File: config.mk
export PLATFORM = asap7
export DESIGN_NAME = vga_timing_param
export DESIGN_NICKNAME = d
export VERILOG_FILES = /design/src/rtl/vga_timing_param.sv
export SDC_FILE = /design/constraint.sdc
export NUM_CORES = 1
export LEC_CHECK = 0
export ABC_CLOCK_PERIOD_IN_PS = 240
export BUFFER_PORTS_ARGS = -buffer_cell BUFx4_ASAP7_75t_R
export CORE_MARGIN = 2
export CORE_UTILIZATION = 53
export CORNER = BC
export CTS_BUF_LIST = BUFx8_ASAP7_75t_R
export DETAILED_ROUTE_END_ITERATION = 7
export PLACE_DENSITY = 0.84
export SLEW_MARGIN = 40
export SYNTH_ARGS = -nofsm -noshare
export SYNTH_HDL_FRONTEND = slang
export SYNTH_SLANG_ARGS = --single-unit
File: constraint.sdc
# times in ps, capacitances in fF
create_clock -name CLK -period 240 [get_ports CLK]
set_input_delay 72 -clock CLK [delete_from_list [all_inputs] [get_ports CLK]]
set_output_delay 72 -clock CLK [all_outputs]
set_load 0.5 [all_outputs]
File: src/rtl/vga_timing_param.sv
// rtl/vga_timing_param.sv - parametrised VGA timing generator with two-stage pixel pipeline
// Optional feature: VGA_TEST_PATTERN_EN adds TP_SEL, which replaces PIXEL with an X^Y pattern.
module vga_timing_param #(
  parameter int   COLOR_W  = 8,
  parameter int   H_ACTIVE = 640,
  parameter int   H_FP     = 16,
  parameter int   H_SYNC   = 96,
  parameter int   H_BP     = 48,
  parameter int   V_ACTIVE = 480,
  parameter int   V_FP     = 10,
  parameter int   V_SYNC   = 2,
  parameter int   V_BP     = 33,
  parameter logic HS_POL   = 1'b0,
  parameter logic VS_POL   = 1'b0,
  parameter int   CNT_W    = 11
) (
  input  logic               CLK,
  input  logic               RESET,
  input  logic               CE,
  input  logic [COLOR_W-1:0] PIXEL,
`ifdef VGA_TEST_PATTERN_EN
  input  logic               TP_SEL,
`endif
  output logic               PIXEL_REQ,
  output logic [CNT_W-1:0]   X,
  output logic [CNT_W-1:0]   Y,
  output logic               FRAME_START,
  output logic               HSYNC,
  output logic               VSYNC,
  output logic [COLOR_W-1:0] COLOR,
  output logic               PIXEL_EN
);

  localparam int H_TOTAL = H_ACTIVE + H_FP + H_SYNC + H_BP;
  localparam int V_TOTAL = V_ACTIVE + V_FP + V_SYNC + V_BP;

  localparam logic [CNT_W-1:0] H_LAST = CNT_W'(H_TOTAL - 1);
  localparam logic [CNT_W-1:0] V_LAST = CNT_W'(V_TOTAL - 1);
  localparam logic [CNT_W-1:0] H_ACT  = CNT_W'(H_ACTIVE);
  localparam logic [CNT_W-1:0] V_ACT  = CNT_W'(V_ACTIVE);
  localparam logic [CNT_W-1:0] HS_BEG = CNT_W'(H_ACTIVE + H_FP);
  localparam logic [CNT_W-1:0] HS_END = CNT_W'(H_ACTIVE + H_FP + H_SYNC);
  localparam logic [CNT_W-1:0] VS_BEG = CNT_W'(V_ACTIVE + V_FP);
  localparam logic [CNT_W-1:0] VS_END = CNT_W'(V_ACTIVE + V_FP + V_SYNC);

  logic [CNT_W-1:0]   h_cnt_q, h_cnt_d;
  logic [CNT_W-1:0]   v_cnt_q, v_cnt_d;
  logic               req_q, req_d;
  logic [CNT_W-1:0]   x_q, x_d;
  logic [CNT_W-1:0]   y_q, y_d;
  logic               fs_q, fs_d;
  logic               hs1_q, hs1_d;
  logic               vs1_q, vs1_d;
  logic [COLOR_W-1:0] color_q, color_d;
  logic               en_q, en_d;
  logic               hs_q, hs_d;
  logic               vs_q, vs_d;

  logic               active;
  logic [COLOR_W-1:0] pix_src;

  assign active = (h_cnt_q < H_ACT) && (v_cnt_q < V_ACT);

`ifdef VGA_TEST_PATTERN_EN
  // Pattern uses the stage-1 coordinates, which line up with the pixel being captured.
  assign pix_src = TP_SEL ? COLOR_W'(x_q ^ y_q) : PIXEL;
`else
  assign pix_src = PIXEL;
`endif

  always_comb begin
    h_cnt_d = h_cnt_q;
    v_cnt_d = v_cnt_q;
    req_d   = req_q;
    x_d     = x_q;
    y_d     = y_q;
    fs_d    = fs_q;
    hs1_d   = hs1_q;
    vs1_d   = vs1_q;
    color_d = color_q;
    en_d    = en_q;
    hs_d    = hs_q;
    vs_d    = vs_q;
    if (CE) begin
      if (h_cnt_q == H_LAST) begin
        h_cnt_d = '0;
        v_cnt_d = (v_cnt_q == V_LAST) ? '0 : v_cnt_q + 1'b1;
      end else begin
        h_cnt_d = h_cnt_q + 1'b1;
      end
      req_d = active;
      if (active) begin
        x_d = h_cnt_q;
        y_d = v_cnt_q;
      end
      fs_d  = (h_cnt_q == '0) && (v_cnt_q == '0);
      hs1_d = (h_cnt_q >= HS_BEG) && (h_cnt_q < HS_END);
      vs1_d = (v_cnt_q >= VS_BEG) && (v_cnt_q < VS_END);
      en_d    = req_q;
      color_d = req_q ? pix_src : '0;
      hs_d    = hs1_q ? HS_POL : ~HS_POL;
      vs_d    = vs1_q ? VS_POL : ~VS_POL;
    end
  end

  always_ff @(posedge CLK or posedge RESET) begin
    if (RESET) begin
      h_cnt_q <= '0;
      v_cnt_q <= '0;
      req_q   <= 1'b0;
      x_q     <= '0;
      y_q     <= '0;
      fs_q    <= 1'b0;
      hs1_q   <= 1'b0;
      vs1_q   <= 1'b0;
      color_q <= '0;
      en_q    <= 1'b0;
      hs_q    <= ~HS_POL;
      vs_q    <= ~VS_POL;
    end else begin
      h_cnt_q <= h_cnt_d;
      v_cnt_q <= v_cnt_d;
      req_q   <= req_d;
      x_q     <= x_d;
      y_q     <= y_d;
      fs_q    <= fs_d;
      hs1_q   <= hs1_d;
      vs1_q   <= vs1_d;
      color_q <= color_d;
      en_q    <= en_d;
      hs_q    <= hs_d;
      vs_q    <= vs_d;
    end
  end

  assign PIXEL_REQ   = req_q;
  assign X           = x_q;
  assign Y           = y_q;
  assign FRAME_START = fs_q;
  assign HSYNC       = hs_q;
  assign VSYNC       = vs_q;
  assign COLOR       = color_q;
  assign PIXEL_EN    = en_q;

endmodule

Yosys cells after proc, flatten, opt, wreduce, memory -nomap -nowiden
Index checks and enable logic that the tools add are counted.
{"block": "word_totals", "inputBits": 11, "word_cells": 35, "output_inout_bits": 35, "reg_bits": 59}
{"block": "classes", "muxes": 5, "n_addsub": 2, "n_eq_ne": 2, "order_cmp": 6, "n_reduce_logical": 8}
{"operator": "adder 11 x 1 -> 11 bit, second input constant", "n": 2}
{"operator": "equality test 11 x 10 -> 1 bit, second input constant", "n": 2}
{"operator": "zero test 11 bit", "n": 2}
{"operator": "less-than comparator 11 x 10 -> 1 bit, second input constant", "n": 2}
{"operator": "less-than comparator 11 x 9 -> 1 bit, second input constant", "n": 2}
{"operator": "2-to-1 mux 11 bit", "n": 2}
{"operator": "greater-or-equal comparator 11 x 10 -> 1 bit, second input constant", "n": 1}
{"operator": "greater-or-equal comparator 11 x 9 -> 1 bit, second input constant", "n": 1}
{"operator": "2-to-1 mux 8 bit", "n": 1}
{"operator": "logical AND 1 bit", "n": 4}
{"operator": "AND reduction 2 bit", "n": 2}
{"operator": "2-to-1 mux 1 bit", "n": 2}

Logic depth before layout (Yosys ltp)
Gate-level depths: netlist of run 1.
{"block": "logic_depth", "depth_word": 3, "mapped_depth": 8}

Least setup slack after synthesis of run 1
No wires, ideal clock.
{"block": "synth_path", "kind": "input -> register", "start": "input CE", "end": "register v_cnt_q[8]", "path_stages": 6, "setup_ps": 14.7, "n_path_buf": 1, "path_slack_ps": -5.9, "t_arrival_ps": 231.2, "cell_sequence": "BUFx6f INVx6 OR4x1 OR5x2 OR5x1 XOR2x2"}
{"block": "synth_between", "elab_chain_cells": 1}
{"item": "start, declared", "line": "19", "rtl": "input logic CE,"}
{"item": "AND reduction 2 bit (no line)"}
{"item": "end signal, assigned", "line": "122", "rtl": "v_cnt_q <= v_cnt_d;"}
{"item": "end, declared", "line": "47", "rtl": "logic [CNT_W-1:0] v_cnt_q, v_cnt_d;"}
Every way passes these cells.
A chain may end at the register's enable or synchronous reset.

Worst setup path in the final report of run 1
{"block": "layout_path", "start": "register h_cnt_q[10]", "end": "register h_cnt_q[9]"}
{"block": "layout_between", "elab_chain_cells": 2}
{"item": "start, declared", "line": "46", "rtl": "logic [CNT_W-1:0] h_cnt_q, h_cnt_d;"}
{"item": "start signal, assigned", "line": "121", "rtl": "h_cnt_q <= h_cnt_d;"}
{"item": "equality test 11 x 10 -> 1 bit", "line": "85", "rtl": "if (h_cnt_q == H_LAST) begin"}
{"item": "2-to-1 mux 11 bit", "line": "85"}
Every way passes these cells.

==> results of run 1 <==
[worst paths after layout]
| path | cells after the start | to |
|---|---|---|
| hold reg to reg | 1 | vs1_q |
| setup / recovery | 6 | h_cnt_q[9] |
| setup reg to reg | 6 | h_cnt_q[9] |
| hold / removal | 1 | vs1_q |
| max in group asynchronous | 3 | X[8] |
| min in group asynchronous | 2 | COLOR[4] |
[where the power goes]
group / leakage [nW] / internal (mW) / switching [mW]
Combinational: 20.8 / 0.107 / 0.111
Sequential: 6.35 / 0.299 / 0.0264
Clock: 1.91 / 0.228 / 0.136
[registers in the layout, indices dropped and copies added, names as in the netlist]
register / flops
COLOR: 8
Y: 11
HSYNC: 1
PIXEL_REQ: 1
X: 11
VSYNC: 1
PIXEL_EN: 1
v_cnt_q: 11
FRAME_START: 1
hs1_q: 1
vs1_q: 1
h_cnt_q: 11
[area by class of cell]
class	count	area share
tie	59	0.0489
clock buffer	12	0.0398
clock inverter	3	0.00304
sequential	59	0.424
timing repair buffer	71	0.132
multi-input combinational	137	0.276
tap	62	0.0343
inverter	48	0.0412
[cell families after synthesis]
kind of cell | Yosys count | share of synthesized area
DFF | 59 | 0.552
and+or+nand+nor | 70 | 0.164
AOI/OAI and AO/OA | 55 | 0.148
other | 1 | 0.00108
xor gates and xnor gates | 12 | 0.0479
buffers and inverters | 61 | 0.0871
[routing by layer]
metal	GRT usage	part of all wire	up-vias	wire (um)
M5	0.0244	0.051	0	39
M3	0.122	0.52	189	394
M7	0	0	-	0
M1	-	-	1039	-
M2	0.125	0.34	1516	258
M6	0	0	0	0
M4	0.0172	0.092	49	70
[stage by stage]
step | hold WS, ps | TNS [ps] | util
after floorplan | 36.8 | 0 | -
final | 38.6 | 0 | 0.729
after global placement | 38.4 | -1.10 | 0.698
after detailed placement | 38.9 | -3.47 | 0.698
after global routing | 40.6 | 0 | 0.729
after CTS | 38.8 | 0 | 0.729
[cells in the final DEF (no fill, tap or decap), drive strengths merged]
cell	synthesis	final
OR2	1	1
OR4	11	11
OA21	22	22
NOR2	6	6
XOR2	8	8
NAND2	18	18
AND3	2	2
OAI22	1	1
AOI22	2	2
AND4	7	7
AO21	11	11
OAI21	5	5
TIEHI	1	59
OR5	2	2
NOR3	1	1
AND2	12	12
AOI21	1	1
INV	48	51
AO32	1	1
OA211	3	3
OR3	8	8
AND5	2	2
AO22	9	9
DFFASRHQN	59	59
XNOR2	4	4
BUF	13	83
==> flow_metrics.tcl, run 1 <==
set metrics [dict create \
    status "complete, no violations" \
    cpPeakStageDelay_ps 49 \
    hold_viol_final 0 \
    layoutNonFillerInstCount 451 \
    cts_root_buffer "BUFx8" \
    wl_per_cell_um 1.69 \
    placed_area_um2 50.5 \
    fmax_mhz 4680 \
    cts_tree "done" \
    synth_cells 258 \
    area_growth_pct 30.2 \
    worst_setup_path_start_kind "flop" \
    synth_area_leader_cell "DFFASRHQNx1" \
    numCtsBuffers 9 \
    drt_wl_total_um 763 \
    power.density_mw_per_mm2 17200 \
    grt_overflow_total 0 \
    synth.avg_cell_area_um2 0.157 \
    final.setup_skew_ps 2.02 \
    grt_pass1_wl_um 1270 \
    grt_pass1_vias 2621 \
    ys_seq_area_frac 0.552 \
    cts_buffer_depth 2 \
    cts_num_sinks 59 \
    hold_buffers 0 \
    rows 31 \
    antenna_cells 0 \
    critical_path.top_delay_family "simple AND/OR/NAND/NOR gates" \
    synth_ff_type "DFFASRHQNx1" \
    die_width_um 12.7 \
    placed_cells 436 \
    die_y_um 12.7 \
    postLayoutCellArea_um2 52.8 \
    h-tree-depth 3 \
    multiInputGateArea_um2 14.6 \
    setup_viol 0 \
    worstSetupEndpointType "flop" \
    drive_above_1_share 0.350 \
    place.gp.congestion 0.545 \
    drc 0 \
    grt_usage 0.0593 \
    worstSetupPathType "reg2reg" \
    totalPowerFinal_uw 907 \
    slowest_stage "OR5x2" \
    via_count 2793 \
    design.die.area_um2 162 \
    nets 396 \
    rsz0062_at_grt "no" \
    peakVddDrop_mv 5.89 \
    initial_core_util 0.560 \
    insertion_delay_ps 39 \
    cts_setup_buffers 0 \
    reg2reg_slack_ps 26 \
    min-delay-start "vs1_q" \
    synthTopCellsByArea "DFFASRHQNx1 (55%), OA21x2 (5.5%), INVx1 (5.1%)" \
    worst_pin_slew_ps 101 \
    synth_top_area_frac 0.552 \
    crit_chain "INVx1 -> OR4x1 -> OR5x2 -> BUFx3 -> OA211x2 -> AO21x1" \
    synth_commonest_cells "DFFASRHQNx1 (59), INVx1 (47), OA21x2 (22), NAND2x1 (18)" \
    maxSlewHeadroom 0.684 \
    synth.most_common_cell "DFFASRHQNx1" \
    setup_slack_ps 26.2 \
    rr_startpoint "h_cnt_q[10]" \
    worstPathRequired_ps 274 \
    clk_pin_slew_ps 10 \
    crit_buf_inv 2 \
    post-route-min-period_ps 214 \
    io_buffer_count 45 \
    synth_async_sr_flop_share 1.00 \
    ys_ff_latch 59 \
    worstSetupStartpoint "h_cnt_q[10]" \
    synth.yosys.warnings 1 \
    core_um2 72.3 \
    dpl.hpwl_um 592 \
    ios 46 \
    grt_max_degree 25 \
    p_leak_nw 29.0 \
    slew_viol_final 0 \
    firstDrtPassIters 3 \
    fillers 331 \
    path_max_fanout 8 \
    cp_data_arrival_time_ps 248 \
    max-cap-violations 0 \
    hold_path.class "reg2reg" \
    pre_cts_ws_ps -1.76 \
    vias_per_cell 6.19 \
    synthDistinctLibCells 32 \
    drt_iter0_markers 118 \
    antenna_left 0 \
    seqCellArea_um2 22.4 \
    syn-cell-area_um2 40.5 \
    period_share 0.891 \
    cts_resized 0 \
]
Power figures use the tool's default switching activity.
==> run 2, diff against run 1 <==
--- a/config.mk
+++ b/config.mk
@@ -12,7 +12,7 @@
 export CORNER = BC
 export CTS_BUF_LIST = BUFx8_ASAP7_75t_R
 export DETAILED_ROUTE_END_ITERATION = 7
-export PLACE_DENSITY = 0.84
+export PLACE_DENSITY = 0.79
 export SLEW_MARGIN = 40
 export SYNTH_ARGS = -nofsm -noshare
 export SYNTH_HDL_FRONTEND = slang
==> flow_metrics.tcl, run 2 (synthesis gave the netlist of run 1 again) <==
set metrics [dict create \
    nets 390 \
    cts_setup_buffers 0 \
    worstPathRequired_ps 265 \
    die_y_um 12.7 \
    insertion_delay_ps 40 \
    fmax_mhz 4660 \
    grt_pass1_vias 2614 \
    holdWs_ps 38.8 \
    drc 0 \
    cts_buffer_depth 2 \
    place.gp.congestion 0.540 \
    status "complete, no violations" \
    antenna_cells 0 \
    crit_chain "INVx1 -> OR4x1 -> AND2x4 -> NAND2x1 -> OA21x2" \
    area_growth_pct 28.7 \
    cpPeakStageDelay_ps 56 \
    worst_setup_path_start_kind "flop" \
    design.die.area_um2 162 \
    p_leak_nw 28.4 \
    via_count 2739 \
    hold_buffers 0 \
    period_share 0.895 \
    totalPowerFinal_uw 893 \
    initial_core_util 0.560 \
    rsz0062_at_grt "no" \
    max-cap-violations 0 \
    power_frac_seq 0.372 \
    ios 46 \
    layout_common_cells "DFFASRHQNx1 (59), TIEHIx1 (59), INVx1 (47)" \
    switching_share 0.312 \
    p_int_uw 614 \
    slew_viol_final 0 \
    cts_num_sinks 59 \
    p_sw_uw 278 \
    worst_pin_slew_ps 86.1 \
    maxSlewHeadroom 0.731 \
    layoutNonFillerInstCount 446 \
    setup_slack_ps 25.2 \
    peakVddDrop_mv 5.34 \
    pre_cts_ws_ps -1.71 \
    grt_pass1_wl_um 1260 \
    grt_overflow_total 0 \
    cts_tree "done" \
    die_width_um 12.7 \
    power.density_mw_per_mm2 17100 \
    drt_wl_total_um 766 \
    cp_data_arrival_time_ps 240 \
    hold_viol_final 0 \
    placed_cells 430 \
    vias_per_cell 6.14 \
    h-tree-depth 3 \
    numCtsBuffers 9 \
    path_max_fanout 24 \
    grt_usage 0.0592 \
    final.setup_skew_ps 2.83 \
    clk_pin_slew_ps 10 \
    post-route-min-period_ps 215 \
    drive_above_1_share 0.344 \
    p_clk_frac 0.401 \
    cts_root_buffer "BUFx8" \
    firstDrtPassIters 3 \
    rows 31 \
    antenna_left 0 \
    grt_max_degree 38 \
    final_util 0.721 \
    cts_resized 0 \
    worstSetupPathType "reg2reg" \
    combPwrFrac 0.227 \
    core_um2 72.3 \
    io_buffer_count 45 \
    worstSetupEndpointType "flop" \
    slowest_stage "DFFASRHQNx1" \
    setup_viol 0 \
    wl_per_cell_um 1.72 \
    dpl.hpwl_um 578 \
    hold_path.class "reg2reg" \
    drt_iter0_markers 71 \
]
==> run 2: changes by cell type in the layout (fill, tap and decap cells not counted) <==
cell | before | now
BUFx8 | 12 | 11
INVx2 | 2 | 4
INVx4 | 0 | 1
BUFx6f | 2 | 1
INVx1 | 48 | 47
BUFx3 | 24 | 19
==> run 2: power groups by stage <==
| stage | Clock [mW] | Sequential [mW] | Combinational (mW) |
|---|---|---|---|
| final | 0.358 | 0.332 | 0.202 |
| after detailed placement | 0 | 0.338 | 0.201 |
| after global routing | 0.375 | 0.334 | 0.210 |
| after floorplan | 0 | 0.339 | 0.154 |
| after CTS | 0.359 | 0.332 | 0.202 |
| after global placement | 0 | 0.337 | 0.201 |
==> run 2: layer usage <==
metal	vias to the layer above	wire length [um]	GRT usage
M1	1027	-	-
M2	1509	277	0.126
M3	153	390	0.120
M4	48	58	0.0206
M5	2	39	0.0231
M6	0	0	0
M7	-	0	0
==> run 2: final timing paths <==
path / start / endpoint / slack (ps) / depth (start not counted)
max: h_cnt_q[8] / Y[5] / 25 / 5
min: hs1_q / hs1_q / 39 / 1
min in group asynchronous: RESET / PIXEL_EN / 55 / 2
min reg2reg: hs1_q / hs1_q / 39 / 1
max reg2reg: h_cnt_q[8] / Y[5] / 25 / 5
max in group asynchronous: RESET / v_cnt_q[1] / 119 / 3
==> run 2: worst max-delay path: cells and delay by family, from the launching register on <==
kind | cells | cell delay [ps]
AOI/OAI and AO/OA | 1 | 17
DFF | 1 | 56
and+or+nand+nor | 3 | 98
buffers and inverters | 1 | 19
==> run 2: stage by stage <==
step                      cell area, um^2  setup TNS, ps
after global placement               49.9              0
final                                52.2              0
after detailed placement             49.9          -2.52
after CTS                            52.2              0
after global routing                 52.2              0
after floorplan                      43.2              0
==> run 2: layout make-up <==
| cell class | instances | area [um^2] |
|---|---|---|
| Inverter | 48 | 2.17 |
| Tie cell | 59 | 2.58 |
| Sequential cell | 59 | 22.4 |
| Tap cell | 62 | 1.81 |
| Clock buffer | 11 | 1.92 |
| Multi-Input combinational cell | 137 | 14.6 |
| Fill cell | 374 | 20.2 |
| Timing Repair Buffer | 65 | 6.40 |
| Clock inverter | 5 | 0.321 |
==> run 3, diff against run 2 <==
--- a/config.mk
+++ b/config.mk
@@ -12,7 +12,7 @@
 export CORNER = BC
 export CTS_BUF_LIST = BUFx8_ASAP7_75t_R
 export DETAILED_ROUTE_END_ITERATION = 7
-export PLACE_DENSITY = 0.79
+export PLACE_DENSITY = 0.85
 export SLEW_MARGIN = 40
 export SYNTH_ARGS = -nofsm -noshare
 export SYNTH_HDL_FRONTEND = slang
==> flow_metrics.tcl, run 3 (synthesis gave the netlist of run 1 again) <==
set metrics [dict create \
    cts_num_sinks 59 \
    worstPathRequired_ps 266 \
    fmax_mhz 4570 \
    clk_pin_slew_ps 11 \
    wl_per_cell_um 1.72 \
    grt_max_degree 29 \
    cts_buffer_depth 2 \
    slew_viol_final 0 \
    wl_m2_um 249 \
    layout_common_cells "DFFASRHQNx1 (59), TIEHIx1 (59), INVx1 (48)" \
    status "complete, no violations" \
    hold_path.class "reg2reg" \
    final.setup_skew_ps 2.05 \
    wl_m3_um 413 \
    via_count 2770 \
    h-tree-depth 3 \
    vias_per_cell 6.21 \
    setup_viol 0 \
    core_um2 72.3 \
    placed_cells 430 \
    drive_above_1_share 0.341 \
    critical_path.top_delay_family "simple AND/OR/NAND/NOR gates" \
    worstSetupPathType "reg2reg" \
    antenna_left 0 \
    grt_overflow_total 0 \
    antenna_cells 0 \
    max-cap-violations 0 \
    hold_viol_final 0 \
    insertion_delay_ps 40 \
    firstDrtPassIters 4 \
    fillers 374 \
    grt_pass1_wl_um 1270 \
    place.gp.congestion 0.552 \
    rsz0062_at_grt "no" \
    ios 46 \
    power.density_mw_per_mm2 16900 \
    holdWs_ps 38.9 \
    drt_wl_total_um 766 \
    peakVddDrop_mv 6.27 \
    worst_pin_slew_ps 75.6 \
    seqCellArea_um2 22.4 \
    path_max_fanout 10 \
    worst_setup_path_start_kind "flop" \
    cts_setup_buffers 0 \
    design.die.area_um2 162 \
    finalSetupTns_ps 0 \
    area_growth_pct 28.3 \
    m4_length_um 60 \
    grt_usage 0.0596 \
    maxSlewHeadroom 0.764 \
    cp_data_arrival_time_ps 245 \
    cts_resized 0 \
    cts_root_buffer "BUFx8" \
    rows 31 \
    multiInputGateArea_um2 14.6 \
    grt_pass1_vias 2627 \
    post-route-min-period_ps 219 \
    cpPeakStageDelay_ps 53 \
    drc 0 \
    p_leak_nw 28.0 \
    period_share 0.911 \
    slowest_stage "OR5x2" \
    drt_iter0_markers 98 \
    numCtsBuffers 9 \
    dpl.hpwl_um 592 \
    nets 390 \
    hold_buffers 0 \
    io_buffer_count 45 \
    crit_buf_inv 1 \
    worstSetupEndpointType "flop" \
    die_width_um 12.7 \
    die_y_um 12.7 \
    initial_core_util 0.560 \
    crit_chain "INVx1 -> OR4x1 -> OR5x2 -> OR5x1 -> XOR2x2" \
    layoutNonFillerInstCount 446 \
    cts_tree "done" \
]
## run 3: cell count changes in the layout (fill, tap and decap cells not counted)
cell    delta
BUFx3      +1
BUFx6f     -1
BUFx8      -1
INVx1      +1
INVx2      -1
INVx3      +1
## run 3: stage by stage
step | total power, mW | setup slack, ps | util | instance area (um^2)
5_1_grt | 0.903 | 17.1 | 0.719 | 52.0
3_5_place_dp | 0.538 | -8.36 | 0.689 | 49.8
6_report | 0.878 | 21.4 | 0.719 | 52.0
4_1_cts | 0.878 | 22.7 | 0.719 | 52.0
2_1_floorplan | 0.493 | 1.54 | - | 43.2
3_3_place_gp | 0.536 | -6.51 | 0.689 | 49.8
## run 3: worst register-to-register path, stage delays in order, from the launching register on
cell         delay [ps]
DFFASRHQNx1          44
INVx1                16
OR4x1                29
OR5x2                53
OR5x1                38
XOR2x2               26
## run 3: final timing paths
| kind | end | slack, ps | startpoint | depth (start not counted) |
|---|---|---|---|---|
| max | v_cnt_q[8] | 21 | h_cnt_q[10] | 5 |
| min | vs1_q | 39 | vs1_q | 1 |
| max reg2reg | v_cnt_q[8] | 21 | h_cnt_q[10] | 5 |
| min reg2reg | vs1_q | 39 | vs1_q | 1 |
| max in group asynchronous | v_cnt_q[3] | 131 | RESET | 3 |
| min in group asynchronous | Y[8] | 47 | RESET | 2 |
## run 3: final cells by class
type,count,area share
Multi-Input combinational cell,137,0.281
Clock buffer,10,0.0337
Sequential cell,59,0.430
Tie cell,59,0.0496
Timing Repair Buffer,65,0.122
Inverter,48,0.0418
Clock inverter,6,0.00729
Tap cell,62,0.0348
## run 3: power by group
| group | switching (mW) | internal [mW] | leakage, nW |
|---|---|---|---|
| combinational | 0.101 | 0.101 | 19.9 |
| clock | 0.147 | 0.197 | 1.75 |
| sequential | 0.0327 | 0.299 | 6.35 |
| total | 0.281 | 0.597 | 28.0 |
## run 3: per-layer routing
| metal | global-route usage | vias to the layer above | part of all wire |
|---|---|---|---|
| M7 | 0 | - | 0 |
| M6 | 0 | 0 | 0 |
| M5 | 0.0276 | 4 | 0.055 |
| M4 | 0.0177 | 53 | 0.078 |
| M3 | 0.129 | 176 | 0.54 |
| M2 | 0.115 | 1510 | 0.33 |
| M1 | - | 1027 | - |
